This design was run with a modified .lib file in place of the original IHP SG13G2 PDK's. Gate delays, capacitances and power were changed (see the excerpt below), so these are not the results of the original IHP SG13G2. The PDK's .lef, .gds and wire RC files are unchanged.

File: src/rtl/reg_scan_pkg.sv
// Shared definitions for the register-scan debug reader and the register file.
package reg_scan_pkg;

    typedef enum logic [2:0] {
        IDLE,
        READ,
        HOLD,
        CHK,
        DONE
    } state_t;

    // Number of implemented registers; also used by the register file.
    localparam int unsigned NREGS_DEFAULT = 10;

endpackage

File: src/rtl/reg_scan_reader.sv
// Debug read-out engine: walks a range of register indices through one
// read port and streams each captured value over valid/ready.
// Optional feature: define REG_SCAN_XOR_EN to append an XOR checksum word
// (CHK state) after the last register word.
module reg_scan_reader
    import reg_scan_pkg::*;
#(
    parameter int unsigned W     = 8,
    parameter int unsigned D     = 4,
    parameter int unsigned NREGS = NREGS_DEFAULT
) (
    input  logic         CLK,
    input  logic         Reset,
    input  logic         start,
    input  logic [D-1:0] first_reg,
    input  logic [D-1:0] last_reg,
    output logic [D-1:0] rd_addr,
    input  logic [W-1:0] rd_data,
    output logic [W-1:0] out_data,
    output logic         out_valid,
    input  logic         out_ready,
    output logic         out_last,
    output logic         busy,
    output logic         done,
    output logic         err
);

    state_t       state, state_nx;
    logic [D-1:0] idx, idx_nx;
    logic [D-1:0] last, last_nx;
    logic [D-1:0] rd_addr_nx;
    logic [W-1:0] out_data_nx;
    logic         out_valid_nx, out_last_nx, busy_nx, done_nx, err_nx;
    logic         handshake, bad_range;
`ifdef REG_SCAN_XOR_EN
    logic [W-1:0] acc, acc_nx;
`endif

    assign handshake = out_valid & out_ready;
    assign bad_range = (first_reg > last_reg) || (32'(last_reg) >= NREGS);

    // Next-state and next values for every registered output.
    // busy/done are registered so busy rises one edge after the accepted
    // start and done pulses on the edge that leaves DONE.
    always_comb begin
        state_nx     = state;
        idx_nx       = idx;
        last_nx      = last;
        rd_addr_nx   = rd_addr;
        out_data_nx  = out_data;
        out_valid_nx = out_valid;
        out_last_nx  = out_last;
        busy_nx      = busy;
        done_nx      = 1'b0;
        err_nx       = 1'b0;
`ifdef REG_SCAN_XOR_EN
        acc_nx       = acc;
`endif
        case (state)
            IDLE: begin
                busy_nx = 1'b0;
                if (start) begin
                    if (bad_range) begin
                        err_nx = 1'b1;
                    end else begin
                        idx_nx     = first_reg;
                        rd_addr_nx = first_reg;
                        last_nx    = last_reg;
`ifdef REG_SCAN_XOR_EN
                        acc_nx     = '0;
`endif
                        state_nx   = READ;
                    end
                end
            end
            READ: begin
                out_data_nx  = rd_data;
                out_valid_nx = 1'b1;
                busy_nx      = 1'b1;
`ifdef REG_SCAN_XOR_EN
                out_last_nx  = 1'b0;
                acc_nx       = acc ^ rd_data;
`else
                out_last_nx  = (idx == last);
`endif
                state_nx     = HOLD;
            end
            HOLD: begin
                if (handshake) begin
                    out_valid_nx = 1'b0;
                    if (idx != last) begin
                        idx_nx     = idx + 1'b1;
                        rd_addr_nx = idx + 1'b1;
                        state_nx   = READ;
                    end else begin
`ifdef REG_SCAN_XOR_EN
                        state_nx = CHK;
`else
                        state_nx = DONE;
`endif
                    end
                end
            end
`ifdef REG_SCAN_XOR_EN
            // First CHK cycle loads the checksum word, then holds it until accepted.
            CHK: begin
                if (!out_valid) begin
                    out_data_nx  = acc;
                    out_valid_nx = 1'b1;
                    out_last_nx  = 1'b1;
                end else if (out_ready) begin
                    out_valid_nx = 1'b0;
                    state_nx     = DONE;
                end
            end
`endif
            DONE: begin
                done_nx  = 1'b1;
                busy_nx  = 1'b0;
                state_nx = IDLE;
            end
            default: state_nx = IDLE;
        endcase
    end

    // State and output registers; reset drops any in-flight word at once.
    always_ff @(posedge CLK or posedge Reset) begin
        if (Reset) begin
            state     <= IDLE;
            idx       <= '0;
            last      <= '0;
            rd_addr   <= '0;
            out_data  <= '0;
            out_valid <= 1'b0;
            out_last  <= 1'b0;
            busy      <= 1'b0;
            done      <= 1'b0;
            err       <= 1'b0;
`ifdef REG_SCAN_XOR_EN
            acc       <= '0;
`endif
        end else begin
            state     <= state_nx;
            idx       <= idx_nx;
            last      <= last_nx;
            rd_addr   <= rd_addr_nx;
            out_data  <= out_data_nx;
            out_valid <= out_valid_nx;
            out_last  <= out_last_nx;
            busy      <= busy_nx;
            done      <= done_nx;
            err       <= err_nx;
`ifdef REG_SCAN_XOR_EN
            acc       <= acc_nx;
`endif
        end
    end

endmodule

File: config.mk
export PLATFORM = ihp-sg13g2
export DESIGN_NAME = reg_scan_reader
export DESIGN_NICKNAME = d
export VERILOG_FILES = /design/src/rtl/reg_scan_pkg.sv /design/src/rtl/reg_scan_reader.sv
export SDC_FILE = /design/constraint.sdc
export NUM_CORES = 1
export LEC_CHECK = 0
export ABC_AREA = 0
export CAP_MARGIN = 40
export CELL_PAD_IN_SITES_DETAIL_PLACEMENT = 0
export CELL_PAD_IN_SITES_GLOBAL_PLACEMENT = 1
export CORE_UTILIZATION = 50
export CTS_BUF_LIST = sg13g2_buf_4 sg13g2_buf_8
export DETAILED_ROUTE_END_ITERATION = 16
export DONT_BUFFER_PORTS = 1
export GPL_TIMING_DRIVEN = 1
export HOLD_SLACK_MARGIN = 0.06
export LIB_FILES = /design/modified/sg13g2_stdcell_typ_1p20V_25C.lib
export PLACE_DENSITY_LB_ADDON = 0.1
export SYNTH_ARGS = -nofsm -noshare
export SYNTH_HDL_FRONTEND = slang
export SYNTH_SLANG_ARGS = --single-unit
File: constraint.sdc
create_clock -name CLK -period 2.1 [get_ports CLK]
set_clock_uncertainty 0.15 [all_clocks]
set_input_delay 0.21 -clock CLK [delete_from_list [all_inputs] [get_ports CLK]]
set_output_delay 0.21 -clock CLK [all_outputs]
set_load 0.1 [all_outputs]
File: ihp-sg13g2_excerpts/config.mk
# Excerpt of ihp-sg13g2/config.mk
# The design's config.mk overrides what is set with ?=.
export DONT_USE_CELLS += \
sg13g2_lgcp_1 \
sg13g2_sighold \
sg13g2_slgcp_1 \
sg13g2_dfrbp_2
export CORE_MARGIN ?= 17.5
export PLACE_DENSITY ?= 0.65
export MIN_ROUTING_LAYER    ?= Metal2
export MAX_ROUTING_LAYER    ?= Metal5
File: ihp-sg13g2_excerpts/tech.lef
# Excerpt of ihp-sg13g2/lef/sg13g2_tech.lef
LAYER Metal2
  TYPE ROUTING ;
  DIRECTION VERTICAL ;
  PITCH 0.48 ;
  WIDTH 0.20 ;
END Metal2
LAYER Metal3
  TYPE ROUTING ;
  DIRECTION HORIZONTAL ;
  PITCH 0.42 ;
  WIDTH 0.20 ;
END Metal3
LAYER Metal4
  TYPE ROUTING ;
  DIRECTION VERTICAL ;
  PITCH 0.48 ;
  WIDTH 0.20 ;
END Metal4
LAYER Metal5
  TYPE ROUTING ;
  DIRECTION HORIZONTAL ;
  PITCH 0.42 ;
  WIDTH 0.20 ;
END Metal5
# Excerpt of ihp-sg13g2/lef/sg13g2_stdcell.lef
SITE CoreSite
  CLASS CORE ;
  SIZE 0.48 BY 3.78 ;
END CoreSite
File: ihp-sg13g2_excerpts/setRC.tcl
# Excerpt of ihp-sg13g2/setRC.tcl
# kohm/um and pF/um, for estimates until the routed wires are extracted.
set_layer_rc -layer Metal2 -resistance 2.53519E-03 -capacitance 1.69121E-04
set_layer_rc -layer Metal3 -resistance 1.54329E-03 -capacitance 1.82832E-04
set_layer_rc -layer Metal4 -resistance 6.31424E-04 -capacitance 1.66454E-04
set_layer_rc -layer Metal5 -resistance 6.84051E-04 -capacitance 8.57431E-05
set_wire_rc -signal -resistance 2.07259E-03 -capacitance 1.73072E-04
set_wire_rc -clock -resistance 2.48603E-03 -capacitance 1.44812E-04
File: ihp-sg13g2_excerpts/modified/cells.lib
/* Modified .lib (not the original IHP SG13G2 values) */
/* Excerpt of the modified library that the flow read. It holds, for a selection of cell families,
   the type with the most instances after synthesis of run 1. Some cells of the worst setup path
   after synthesis of run 1 are included. Some of that path's arcs have their delay table, with only
   the index points near the path's slews and loads. Where several tables fit an arc's edges, the
   slowest sets its delay; tables that set no delay on this path are left out. Further tables are
   examples, with their first few index points only. Other cells, attributes and tables are omitted.
   */
/* /design/modified/sg13g2_stdcell_typ_1p20V_25C.lib (modified) */
library (sg13g2_stdcell_typ_1p20V_25C) {
  delay_model : table_lookup;
  capacitive_load_unit (1,pf);
  leakage_power_unit : "1pW";
  time_unit : "1ns";
  voltage_unit : "1V";
  nom_voltage : 1.2;
  power_lut_template (POWER_7x7ds1) {
    variable_1 : input_transition_time;
    variable_2 : total_output_net_capacitance;
  }
  lu_table_template (TIMING_DELAY_7x7ds1) {
    variable_1 : input_net_transition;
    variable_2 : total_output_net_capacitance;
  }
  power_lut_template (passive_POWER_7x1ds1) {
    variable_1 : input_transition_time;
  }
  cell (sg13g2_a22oi_1) {
    area : 10.8486;
    cell_leakage_power : 93.0396;
    pin (Y) {
      direction : "output";
      function : "!((A1*A2)+(B1*B2))";
      timing () {
        related_pin : "A1";
        timing_sense : negative_unate;
        timing_type : combinational;
        cell_rise (TIMING_DELAY_7x7ds1) {
          index_1 ("0.0186, 0.0966");
          index_2 ("0.001, 0.0234, 0.039");
          values ( \
            "0.0762462, 0.261625, 0.388795", \
            "0.115659, 0.308587, 0.436282" \
          );
        }
      }
    }
    pin (A1) {
      direction : "input";
      capacitance : 0.00214149;
    }
    pin (A2) {
      direction : "input";
      capacitance : 0.00213603;
    }
    pin (B1) {
      direction : "input";
      capacitance : 0.00209613;
    }
    pin (B2) {
      direction : "input";
      capacitance : 0.00208062;
    }
  }
  cell (sg13g2_and2_1) {
    area : 9.072;
    cell_leakage_power : 75.6855;
    pin (X) {
      direction : "output";
      function : "(A*B)";
    }
    pin (A) {
      direction : "input";
      capacitance : 0.0022883;
    }
    pin (B) {
      direction : "input";
      capacitance : 0.00228251;
    }
  }
  cell (sg13g2_and3_1) {
    area : 12.7008;
    pin (X) {
      direction : "output";
      function : "(A*B*C)";
      timing () {
        related_pin : "C";
        timing_sense : positive_unate;
        timing_type : combinational;
        cell_rise (TIMING_DELAY_7x7ds1) {
          index_1 ("0.174, 0.3294");
          index_2 ("0.001, 0.0234");
          values ( \
            "0.244446, 0.368397", \
            "0.295168, 0.423899" \
          );
        }
      }
    }
    pin (A) {
      direction : "input";
      capacitance : 0.00228215;
    }
    pin (B) {
      direction : "input";
      capacitance : 0.00226297;
    }
    pin (C) {
      direction : "input";
      capacitance : 0.00227023;
    }
  }
  cell (sg13g2_buf_1) {
    area : 7.2576;
    cell_leakage_power : 55.1585;
    pin (X) {
      direction : "output";
      function : "A";
    }
    pin (A) {
      direction : "input";
      capacitance : 0.00178808;
    }
  }
  cell (sg13g2_buf_4) {
    area : 14.5152;
    pin (X) {
      direction : "output";
      function : "A";
      timing () {
        related_pin : "A";
        timing_sense : positive_unate;
        timing_type : combinational;
        cell_rise (TIMING_DELAY_7x7ds1) {
          index_1 ("0.0186, 0.0966");
          index_2 ("0.001, 0.0936");
          values ( \
            "0.0843266, 0.174302", \
            "0.133949, 0.225331" \
          );
        }
      }
    }
    pin (A) {
      direction : "input";
      capacitance : 0.0029247;
    }
  }
  cell (sg13g2_dfrbpq_1) {
    area : 48.9888;
    cell_leakage_power : 290.994;
    pin (Q) {
      direction : "output";
      function : "IQ";
      timing () {
        related_pin : "CLK";
        timing_sense : non_unate;
        timing_type : rising_edge;
        cell_rise (TIMING_DELAY_7x7ds1) {
          index_1 ("0.0186, 0.0966");
          index_2 ("0.108, 0.18");
          values ( \
            "0.419781, 0.603024", \
            "0.454726, 0.638085" \
          );
        }
      }
    }
    pin (CLK) {
      direction : "input";
      capacitance : 0.00265889;
      internal_power () {
        rise_power (passive_POWER_7x1ds1) {
          index_1 ("0.0186, 0.0966");
          values ( \
            "0.0178958, 0.01727" \
          );
        }
      }
    }
    pin (D) {
      direction : "input";
      capacitance : 0.00136284;
    }
    pin (RESET_B) {
      direction : "input";
      capacitance : 0.00488319;
    }
    ff (IQ,IQN) {
      clear : "RESET_B'";
      clocked_on : "CLK";
      next_state : "D";
    }
  }
  cell (sg13g2_inv_1) {
    area : 5.4432;
    cell_leakage_power : 40.322;
    pin (Y) {
      direction : "output";
      function : "!(A)";
      timing () {
        related_pin : "A";
        timing_sense : negative_unate;
        timing_type : combinational;
        cell_rise (TIMING_DELAY_7x7ds1) {
          index_1 ("0.0186, 0.0966, 0.174");
          index_2 ("0.001, 0.0234, 0.039");
          values ( \
            "0.0250889, 0.103574, 0.156327", \
            "0.0485967, 0.155402, 0.210257", \
            "0.0603403, 0.196457, 0.257709" \
          );
        }
      }
    }
    pin (A) {
      direction : "input";
      capacitance : 0.00255203;
    }
  }
  cell (sg13g2_mux2_1) {
    area : 18.144;
    cell_leakage_power : 184.754;
    pin (X) {
      direction : "output";
      function : "(!S*A0)+(S*A1)";
      timing () {
        related_pin : "S";
        timing_sense : negative_unate;
        timing_type : combinational;
        when : "(A0 * !A1)";
        cell_fall (TIMING_DELAY_7x7ds1) {
          index_1 ("0.0186, 0.0966");
          index_2 ("0.001, 0.0234");
          values ( \
            "0.185733, 0.274277", \
            "0.230469, 0.318916" \
          );
        }
      }
      internal_power () {
        related_pin : "S";
        rise_power (POWER_7x7ds1) {
          index_1 ("0.0186, 0.0966, 0.174");
          index_2 ("0.001, 0.0234");
          values ( \
            "0.0163382, 0.0170233", \
            "0.0161738, 0.0168241", \
            "0.0161176, 0.0166405" \
          );
        }
      }
    }
    pin (A0) {
      direction : "input";
      capacitance : 0.002002;
    }
    pin (A1) {
      direction : "input";
      capacitance : 0.00207692;
    }
    pin (S) {
      direction : "input";
      capacitance : 0.00363622;
    }
  }
  cell (sg13g2_nand2_1) {
    area : 7.2576;
    cell_leakage_power : 64.184;
    pin (Y) {
      direction : "output";
      function : "!(A*B)";
      timing () {
        related_pin : "A";
        timing_sense : negative_unate;
        timing_type : combinational;
        cell_rise (TIMING_DELAY_7x7ds1) {
          index_1 ("0.0186, 0.0966, 0.174");
          index_2 ("0.001, 0.0234");
          values ( \
            "0.0313508, 0.119867", \
            "0.0603137, 0.178728", \
            "0.0747674, 0.225365" \
          );
        }
      }
      internal_power () {
        related_pin : "B";
        rise_power (POWER_7x7ds1) {
          index_1 ("0.0186, 0.0966, 0.174");
          index_2 ("0.001, 0.0234, 0.039");
          values ( \
            "0.00328004, 0.00352812, 0.00348662", \
            "0.00302352, 0.00329922, 0.00330796", \
            "0.00321914, 0.00319553, 0.00325793" \
          );
        }
      }
    }
    pin (A) {
      direction : "input";
      capacitance : 0.00305909;
    }
    pin (B) {
      direction : "input";
      capacitance : 0.00315681;
    }
  }
  cell (sg13g2_nor2_1) {
    area : 7.2576;
    cell_leakage_power : 33.1694;
    pin (Y) {
      direction : "output";
      function : "!(A+B)";
    }
    pin (A) {
      direction : "input";
      capacitance : 0.00218929;
    }
    pin (B) {
      direction : "input";
      capacitance : 0.00210172;
    }
  }
  cell (sg13g2_nor4_1) {
    area : 10.8864;
    pin (Y) {
      direction : "output";
      function : "!(A+B+C+D)";
      timing () {
        related_pin : "A";
        timing_sense : negative_unate;
        timing_type : combinational;
        cell_fall (TIMING_DELAY_7x7ds1) {
          index_1 ("0.0186, 0.0966, 0.174");
          index_2 ("0.001, 0.0234");
          values ( \
            "0.0271155, 0.0774564", \
            "0.0588505, 0.121496", \
            "0.0785121, 0.156107" \
          );
        }
      }
    }
    pin (A) {
      direction : "input";
      capacitance : 0.00215046;
    }
    pin (B) {
      direction : "input";
      capacitance : 0.00216216;
    }
    pin (C) {
      direction : "input";
      capacitance : 0.00214008;
    }
    pin (D) {
      direction : "input";
      capacitance : 0.00203946;
    }
  }
  cell (sg13g2_o21ai_1) {
    area : 9.072;
    cell_leakage_power : 54.4552;
    pin (Y) {
      direction : "output";
      function : "!((A1+A2)*B1)";
      timing () {
        related_pin : "A1";
        timing_sense : negative_unate;
        timing_type : combinational;
        cell_rise (TIMING_DELAY_7x7ds1) {
          index_1 ("0.0186, 0.0966, 0.174");
          index_2 ("0.001, 0.0234");
          values ( \
            "0.0868939, 0.290715", \
            "0.123953, 0.332842", \
            "0.148049, 0.368895" \
          );
        }
      }
    }
    pin (A1) {
      direction : "input";
      capacitance : 0.00273096;
    }
    pin (A2) {
      direction : "input";
      capacitance : 0.00270589;
    }
    pin (B1) {
      direction : "input";
      capacitance : 0.0025998;
    }
  }
  cell (sg13g2_or3_1) {
    area : 12.7008;
    cell_leakage_power : 53.6461;
    pin (X) {
      direction : "output";
      function : "(A+B+C)";
      timing () {
        related_pin : "A";
        timing_sense : positive_unate;
        timing_type : combinational;
        cell_rise (TIMING_DELAY_7x7ds1) {
          index_1 ("0.0186, 0.0966, 0.174");
          index_2 ("0.001, 0.0234, 0.039");
          values ( \
            "0.0936068, 0.191686, 0.255065", \
            "0.152891, 0.251542, 0.314863", \
            "0.193197, 0.293431, 0.356697" \
          );
        }
      }
    }
    pin (A) {
      direction : "input";
      capacitance : 0.00236075;
    }
    pin (B) {
      direction : "input";
      capacitance : 0.00230014;
    }
    pin (C) {
      direction : "input";
      capacitance : 0.0021868;
    }
  }
  cell (sg13g2_xor2_1) {
    area : 14.5152;
    cell_leakage_power : 144.157;
    pin (X) {
      direction : "output";
      function : "(A^B)";
      timing () {
        related_pin : "B";
        timing_sense : positive_unate;
        timing_type : combinational;
        when : "!A";
        cell_rise (TIMING_DELAY_7x7ds1) {
          index_1 ("0.3294, 0.6408, 1.263");
          index_2 ("0.001, 0.0234");
          values ( \
            "0.157315, 0.287061", \
            "0.201101, 0.333412", \
            "0.260103, 0.399049" \
          );
        }
      }
    }
    pin (A) {
      direction : "input";
      capacitance : 0.00586018;
    }
    pin (B) {
      direction : "input";
      capacitance : 0.00523832;
    }
  }
}
The following results are with the modified .lib, not the original.
# ---- Word-level counts from Yosys, hierarchy flattened
# Index checks and enable logic that the tools add are counted.
dict set report word_totals {
  regBits 24
  in_bits 20
  output_inout_bits 17
  wordCells 50
}
dict set report classes {
  n_addsub 1
  order_cmp 2
  n_eq_ne 9
  n_mux 17
  n_bitwise 2
  n_reduce_logical 10
}
# cell count
set ops {}
lappend ops {{$mux W4} 4}
lappend ops {{$mux W3} 4}
lappend ops {{$pmux W3 S3} 1}
lappend ops {{$ne A2 B2 Y1 const B} 4}
lappend ops {{$pmux W4 S2} 1}
lappend ops {{$reduce_and A3 Y1} 2}
lappend ops {{$reduce_bool A2 Y1} 3}
lappend ops {{$mux W1} 5}
lappend ops {{$reduce_and A5 Y1} 1}
lappend ops {{$add A4 B1 Y4 const B} 1}
lappend ops {{$eq A4 B4 Y1} 1}
lappend ops {{$ge A4 B4 Y1 const B} 1}
lappend ops {{$gt A4 B4 Y1} 1}
lappend ops {{$ne A4 B4 Y1} 1}
lappend ops {{$pmux W1 S2} 2}
lappend ops {{$eq A3 B1 Y1 const B} 1}
lappend ops {{$eq A3 B2 Y1 const B} 1}
lappend ops {{$eq A3 B3 Y1 const B} 1}
lappend ops {{$logic_not A3 Y1} 1}
lappend ops {{$reduce_and A2 Y1} 1}
lappend ops {{$reduce_or A2 Y1} 1}
lappend ops {{$and A1 B1 Y1} 1}
lappend ops {{$logic_or A1 B1 Y1} 1}
lappend ops {{$not A1 Y1} 1}

# ---- Logic depth before layout (Yosys ltp)
# Gate-level depths: netlist of run 1.
dict set report depth {
  ltp_word 5
  ltp_mapped 7
  mapped_depth_nobuf 5
}

# ---- Worst setup path after synthesis of run 1
# OpenSTA, ideal clock, no wires.
dict set report synth_timing {
  path_type {reg2reg}
  from {reg idx[2]}
  to {reg idx[0]}
  setup_time_ps 121
  t_arrival_ps 1465
  slack_ps 364
  stages_incl_launch_ff 7
  n_path_buf 1
  period_less_slack_ps 1736
  path_cell_list {dfrbpq_1 > xor2_1 > nor4_1 > o21ai_1 > and3_1 > buf_4 > mux2_1}
}
dict set report synth_via {
  elab_chain_len 3
}
# element line_no
set synth_lines {}
lappend synth_lines {{start: declaration} reg_scan_reader.sv:29} ;# logic [D-1:0] idx, idx_nx;
lappend synth_lines {{start signal: assignment} reg_scan_reader.sv:144} ;# idx <= idx_nx;
lappend synth_lines {{$ne A4 B4 Y1} reg_scan_reader.sv:91} ;# if (idx != last) begin
lappend synth_lines {{$ne A2 B2 Y1 (no line)} -}
lappend synth_lines {{$reduce_and A5 Y1 (no line)} -}
# No other way between the ends.
# A chain may end at the register's enable or synchronous reset.

# ---- Worst setup path in the final report of run 1
dict set report layout_timing {
  from {reg state[2]}
  to {reg idx[0]}
}
dict set report layout_via {
  elab_chain_len 3
}
# element line_no
set layout_lines {}
lappend layout_lines {{start: declaration} reg_scan_reader.sv:28} ;# state_t state, state_nx;
lappend layout_lines {{start signal: assignment} reg_scan_reader.sv:143} ;# state <= state_nx;
lappend layout_lines {{$eq A3 B2 Y1 / $logic_not A3 Y1 (equally long branches)} reg_scan_reader.sv:59} ;# case (state)
lappend layout_lines {{$ne A2 B2 Y1 (no line) / $reduce_bool A2 Y1 (equally long branches)} -}
lappend layout_lines {{$reduce_and A5 Y1 (no line)} -}
# Parallel ways exist; a longest one is shown, timed or not.

# ---- Cells and area after synthesis of run 1, for the excerpt's cell types
# cell count total_area_um2
set synth_cells_by_type {}
lappend synth_cells_by_type {dfrbpq_1 24 1175.7}
lappend synth_cells_by_type {mux2_1 15 272.2}
lappend synth_cells_by_type {nand2_1 11 79.8}
lappend synth_cells_by_type {inv_1 8 43.5}
lappend synth_cells_by_type {nor2_1 6 43.5}
lappend synth_cells_by_type {a22oi_1 5 54.2}
lappend synth_cells_by_type {xor2_1 4 58.1}
lappend synth_cells_by_type {o21ai_1 4 36.3}
lappend synth_cells_by_type {and2_1 3 27.2}
lappend synth_cells_by_type {buf_1 2 14.5}
lappend synth_cells_by_type {buf_4 1 14.5}
lappend synth_cells_by_type {and3_1 1 12.7}
lappend synth_cells_by_type {or3_1 1 12.7}
lappend synth_cells_by_type {nor4_1 1 10.9}
lappend synth_cells_by_type {{other types (11)} 22 261.3}
lappend synth_cells_by_type {{all cells} 108 2117.2}

# ---- Slew, load and delay along the worst setup path after synthesis of run 1
# OpenSTA, ideal clock, no wires.
dict set report synth_path_start {
  path_type {reg2reg}
  launch_clk_at_ns 0.0000
}
# cell pins edge_in_out input_transition_ns fanout load_pF arc_delay_ns out_arrival_ns
set synth_arcs {}
lappend synth_arcs {dfrbpq_1 {CLK to Q} {rise to rise} 0.0000 5 0.1141 0.4270 0.4270}
lappend synth_arcs {xor2_1 {B to X} {rise to rise} 0.4295 1 0.0021 0.1780 0.6050}
lappend synth_arcs {nor4_1 {A to Y} {rise to fall} 0.0804 3 0.0068 0.0679 0.6728}
lappend synth_arcs {o21ai_1 {A1 to Y} {fall to rise} 0.0482 4 0.0123 0.2048 0.8776}
lappend synth_arcs {and3_1 {C to X} {rise to rise} 0.2194 1 0.0030 0.2707 1.1483}
lappend synth_arcs {buf_4 {A to X} {rise to rise} 0.0579 5 0.0114 0.1195 1.2678}
lappend synth_arcs {mux2_1 {S to X} {rise to fall} 0.0364 1 0.0014 0.1974 1.4653}
dict set report synth_path_end {
  t_arrival_ns 1.4653
  required_time_ns 1.8293
  slack_ns 0.3640
}

The following results are with the modified .lib, not the original.
==> results of run 1 <==
final timing paths:
path                                 startpoint             endpoint
max                        state[2]$_DFFE_PP0P_   idx[0]$_DFFE_PP0P_
min                                       Reset  last[3]$_DFFE_PP0P_
max reg2reg                state[2]$_DFFE_PP0P_   idx[0]$_DFFE_PP0P_
min reg2reg                state[1]$_DFFE_PP0P_     busy$_DFFE_PP0P_
max in group asynchronous                 Reset   idx[3]$_DFFE_PP0P_
min in group CLK                   first_reg[1]   idx[1]$_DFFE_PP0P_
area by class of cell:
| type | instances | area, um^2 | area share (%) |
|---|---|---|---|
| clock buffer | 5 | 72.6 | 2.96 |
| inverter | 8 | 43.5 | 1.78 |
| multi-input combinational | 72 | 824 | 33.6 |
| sequential | 24 | 1180 | 48.0 |
| timing repair buffer | 26 | 334 | 13.6 |
metrics by stage:
step           hold slack, ns  total power [mW]  instance area, um^2  worst slack, ns
6_report               0.0615              2.77                 2450            0.527
5_1_grt                0.0796              2.86                 2450            0.391
4_1_cts                0.0610              2.78                 2430            0.517
3_5_place_dp            0.159              2.57                 2120            0.536
3_3_place_gp            0.155              2.57                 2120            0.530
2_1_floorplan           0.133              2.50                 2120            0.364
cell usage in the layout, fill, tap and decap left out, types with 4 or more instances in the layout:
master         count
dfrbpq_1          24
dlygate4sd3_1     16
mux2_1            15
nand2_1           11
buf_1             10
inv_1              8
nor2_1             6
nand2b_1           5
nand3_1            5
a22oi_1            5
buf_4              5
xor2_1             4
o21ai_1            4
routing by layer:
layer   global-route usage (%)  part of all wire [%]  vias up
Metal1                       -                     -      448
Metal2                    13.9                    51      395
Metal3                    9.01                    47       16
Metal4                       0                   1.8        0
Metal5                       0                     0        -
power groups by stage:
stage               registers (mW)  clock network [mW]  logic [mW]
global placement              1.88                   0       0.692
detailed placement            1.88                   0       0.692
CTS                           1.86               0.199       0.717
finish                        1.86               0.194       0.717
floorplan                     2.01                   0       0.490
global route                  1.88               0.211       0.773
cells by family after synthesis:
| group | synth area share, % |
|---|---|
| xor gates and xnor gates | 2.74 |
| muxes | 12.9 |
| and+or+nand+nor | 17.7 |
| buffers and inverters | 5.57 |
| DFF | 55.5 |
| AOI/OAI and AO/OA | 5.65 |
worst reg2reg max path: stages, from the launching register on:
cell and delay [ns]:
dfrbpq_1 0.20, or3_1 0.20, a21oi_2 0.06, a22oi_1 0.24, and3_1 0.37, mux2_1 0.25
==> flow_summary.yaml, run 1 <==
pwr:
  internal_power_mw: 1.93
  ir_drop_mv: 7.00
  clockPowerShare_pct: 7.0
  p_sw_mw: 0.844
  p_seq_share_pct: 67.1
  combPwrFrac_pct: 25.9
  sw_frac_of_total_pct: 30.5
  pwr_density_cell_nw_per_um2: 1130
  p_leak_nw: 64.4
routing:
  wl_metal3_um: 1720
  vias: 859
  ant_nets: 0
  wl_metal2_um: 1860
  first_pass_iters: 3
  drt_iter0_drc: 33
  route.detailed.drc: 0
  via_per_inst: 6.36
  wl_per_cell_um: 27.0
  metal4_length_um: 67
  drt-total-wl_um: 3650
floorplanning:
  io_pins: 37
  num_rows: 16
  coreArea_um2: 3920
  fp.dieH_um: 100
  die_x_um: 100
  tap-cell-count: 0
  die-area_um2: 10000
  initial_core_util_pct: 54.0
timing:
  hold_viol: 0
  slew_headroom_pct: 77.2
  period_needed_ns: 1.57
  tightest_slew_ns: 0.571
  fin_crit_sh_pct: 74.9
  drv_fanout: 0
  rsz0062_at_grt: "false"
  max_freq_ghz: 0.636
  final_max_slew_viol_count: 0
  setup-tns-final_ns: 0
  setup_viol: 0
logic_synthesis:
  synth_ff_type: "dfrbpq_1"
  synthCells: 108
  seq_area_frac_synth_pct: 55.5
  synth_largest_area_cell: "dfrbpq_1"
  synthTopCellsByCount: "dfrbpq_1, mux2_1, nand2_1, inv_1, nor2_1"
  synth_area_um2: 2120
  synth_area_leaders: "dfrbpq_1, mux2_1, nand2_1, xor2_1, a22oi_1"
  ys_seq_elements: 24
  yosys_warnings: 1
  ys_types: 25
  synth_area_per_cell_um2: 19.6
  yosysMostFrequentCell: "dfrbpq_1"
  netlist.area_leader.share_pct: 55.5
  synth_fp_nets: 128
setup_path:
  arrival_ns: 1.54
  path_depth: 5
  slowest_stage: "and3_1"
  worst_ep_required_time_ns: 2.07
  critPathMaxStageDelay_ns: 0.37
  crit_family: "simple AND/OR/NAND/NOR gates"
  critPathBufInv: 0
  reg2reg_depth: 5
  start_kind: "register"
  path_cells: "or3_1, a21oi_2, a22oi_1, and3_1, mux2_1"
  critPathKind: "reg2reg"
  end_kind: "register"
  rrSetupSlack_ns: 0.53
  cp_max_fo: 5
cts:
  cts.hold.buffers_added: 15
  cts_tree: "done"
  cts_resized: 0
  cts_buffer_depth: 2
  cts_sinks: 24
  clock-root-buffer: "buf_4"
  postCtsSetupBuffers: 0
  cts_made_buffers: 5
  clk_latency_ns: 0.23
  path_clk_slew_ns: 0.05
  htreeDepth: 2
place:
  dp_hpwl_um: 2810
  portBuffers: 0
  place.gp.congestion: 0.502
  dpl.cell_count: 114
layout:
  final_util_pct: 62.5
  largest_reg_flops: 8
  diodes: 0
  area_growth_syn_to_layout_pct: 15.7
  drive_above_1_share_pct: 4.44
  finalNonFillerCells: 135
  final_nets: 157
  fillers: 197
flow_run:
  drv_cap: 0
run_status:
  status: "completed"
global_route:
  grt_usage_pct: 5.58
  grt_max_degree: 9
  grt_pass1_vias: 913
  antenna_found_initial: 0
  gr-total-overflow: 0
  grt_pass1_wl_um: 5850
min_path:
  hp-class: "in2async"
Power figures use the tool's default switching activity.
==> inputs of run 2 (changes only) <==
--- a/config.mk
+++ b/config.mk
@@ -9,7 +9,8 @@
 export CAP_MARGIN = 40
 export CELL_PAD_IN_SITES_DETAIL_PLACEMENT = 0
 export CELL_PAD_IN_SITES_GLOBAL_PLACEMENT = 1
-export CORE_UTILIZATION = 50
+export CORE_ASPECT_RATIO = 1.2
+export CORE_UTILIZATION = 45
 export CTS_BUF_LIST = sg13g2_buf_4 sg13g2_buf_8
 export DETAILED_ROUTE_END_ITERATION = 16
 export DONT_BUFFER_PORTS = 1
==> constraint.sdc (replaced) <==
create_clock -name CLK -period 1.3 [get_ports CLK]
set_clock_uncertainty 0.15 [all_clocks]
set_input_delay 0.13 -clock CLK [delete_from_list [all_inputs] [get_ports CLK]]
set_output_delay 0.13 -clock CLK [all_outputs]
set_load 0.1 [all_outputs]
The following results are with the modified .lib, not the original.
==> run 2 against run 1 <==
Effect of this change: largest power group unchanged; worst setup slack got worse by 0.59 ns; first-iteration DRC count rose by 42%; sequential share of layout area fell by 5.7 points; clock power rose by 75%; non-clock buffer count rose by 33; die area rose by 7.4%; the flow now finishes with violations (negative setup slack); critical endpoint is now idx[3]$_DFFE_PP0P_; combinational power rose to 2.7 times the previous value; worst hold slack improved by 0.011 ns.
==> flow_summary.yaml, run 2 (synthesized netlist as in run 1, its figures left out) <==
place:
  portBuffers: 0
  place_ws_ns: -0.111
  place.gp.congestion: 0.512
  dpl.cell_count: 142
  dp_hpwl_um: 3270
pwr:
  pwr_density_cell_nw_per_um2: 1720
  p_sw_mw: 1.44
  ir_drop_mv: 7.31
  p_seq_share_pct: 53.4
  combPwrFrac_pct: 39.6
  fin_total_pwr_mw: 4.83
  sw_frac_of_total_pct: 29.9
  p_leak_nw: 72.4
  clockPowerShare_pct: 7.0
  internal_power_mw: 3.38
setup_path:
  end_kind: "register"
  critPathKind: "reg2reg"
  start_kind: "register"
  cp_max_fo: 4
  worst_ep_required_time_ns: 1.25
  arrival_ns: 1.31
cts:
  cts_buffer_depth: 2
  cts_tree: "done"
  cts_sinks: 24
  clock-root-buffer: "buf_4"
  htreeDepth: 2
  path_clk_slew_ns: 0.05
  cts_made_buffers: 5
  clk_latency_ns: 0.23
routing:
  wl_metal2_um: 2400
  wl_per_cell_um: 24.9
  drt-total-wl_um: 4250
  first_pass_iters: 4
  ant_nets: 0
  wl_metal3_um: 1810
  drt_iter0_drc: 47
  via_per_inst: 5.56
  route.detailed.drc: 0
  vias: 951
  metal4_length_um: 34
floorplanning:
  die_x_um: 97.6
  die-area_um2: 10800
  initial_core_util_pct: 47.6
  tap-cell-count: 0
  io_pins: 37
  num_rows: 19
  coreArea_um2: 4450
  fp.dieH_um: 110
timing:
  setup_viol: 4
  max_freq_ghz: 0.735
  slew_headroom_pct: 79.7
  fin_crit_sh_pct: 105
  drv_fanout: 0
  fin_hold_ws_ns: 0.0727
  period_needed_ns: 1.36
  hold_viol: 0
  rsz0062_at_grt: "true"
  setup_ws_ns: -0.0604
  final_max_slew_viol_count: 0
  tightest_slew_ns: 0.509
layout:
  most-common-layout-cells: "buf_1, dlygate4sd3_1, dfrbpq_1, mux2_1, buf_2"
  finalNonFillerCells: 171
  final_nets: 190
  drive_above_1_share_pct: 18.1
  fillers: 235
  diodes: 0
  largest_reg_flops: 8
  area_growth_syn_to_layout_pct: 32.6
  final_common_cell: "buf_1"
global_route:
  grt_pass1_wl_um: 6810
  antenna_found_initial: 0
  gr-total-overflow: 0
  grt_max_degree: 9
  grt_usage_pct: 6.06
  grt_pass1_vias: 1037
min_path:
  hp-class: "in2reg"
run_status:
  violations: "negative setup slack"
  status: "finished with violations"
flow_run:
  drv_cap: 0
[run 2: power by group through the flow]
stage | registers, mW | logic, mW | clock network (mW)
after global placement | 2.59 | 1.79 | 0
final | 2.58 | 1.91 | 0.339
after floorplan | 3.28 | 0.787 | 0
after CTS | 2.58 | 1.88 | 0.348
after detailed placement | 2.60 | 1.80 | 0
after global routing | 2.60 | 2.02 | 0.381
[run 2: path summary, 6_finish.rpt]
path	startpoint	to	slack (ns)	depth (start not counted)
min in group asynchronous	Reset	last[0]$_DFFE_PP0P_	0.47	2
hold / removal	last_reg[3]	err$_DFF_PP0_	0.07	3
setup / recovery	state[0]$_DFFE_PP0P_	idx[3]$_DFFE_PP0P_	-0.06	6
hold reg to reg	out_valid$_DFFE_PP0P_	out_valid$_DFFE_PP0P_	0.19	2
max in group asynchronous	Reset	out_data[6]$_DFFE_PP0P_	0.19	3
setup reg to reg	state[0]$_DFFE_PP0P_	idx[3]$_DFFE_PP0P_	-0.06	6
[run 2: layer usage]
metal	part of all wire (%)	GRT usage (%)	up-vias
Metal5	0	0	-
Metal4	0.80	0	0
Metal3	43	8.99	11
Metal2	57	16.1	424
Metal1	-	-	516
[run 2: timing repair]
| item | CTS | global route |
|---|---|---|
| setup endpoints to repair | 9 | 10 |
| endpoints found under the hold margin | 24 | 0 |
| pin swaps | 6 | 4 |
| gates resized for setup | 7 | 4 |
| setup buffers | 1 | 1 |
| hold buffers | 19 | 0 |
[run 2: area by class of cell]
type                       count  area, um^2  area share, %
clock inverter                 3        16.3          0.582
inverter                       8        43.5           1.55
multi-input combinational     72         847           30.2
clock buffer                   5        72.6           2.59
timing repair buffer          59         639           22.8
sequential                    24        1190           42.3
[run 2: critical path, cell delays in order (launching register included)]
cell and delay (ns):
dfrbpq_2 0.19, or3_1 0.25, a21oi_2 0.10, a22oi_1 0.12, and3_2 0.24, buf_1 0.10, a22oi_1 0.10
[run 2: per-stage QoR]
stage	TNS, ns	utilization [%]	instance area (um^2)
2_1_floorplan	-0.566	-	2130
3_3_place_gp	-0.422	52.8	2350
3_5_place_dp	-0.736	52.8	2350
4_1_cts	-0.249	62.4	2780
5_1_grt	-0.694	63.1	2810
6_report	-0.198	63.1	2810
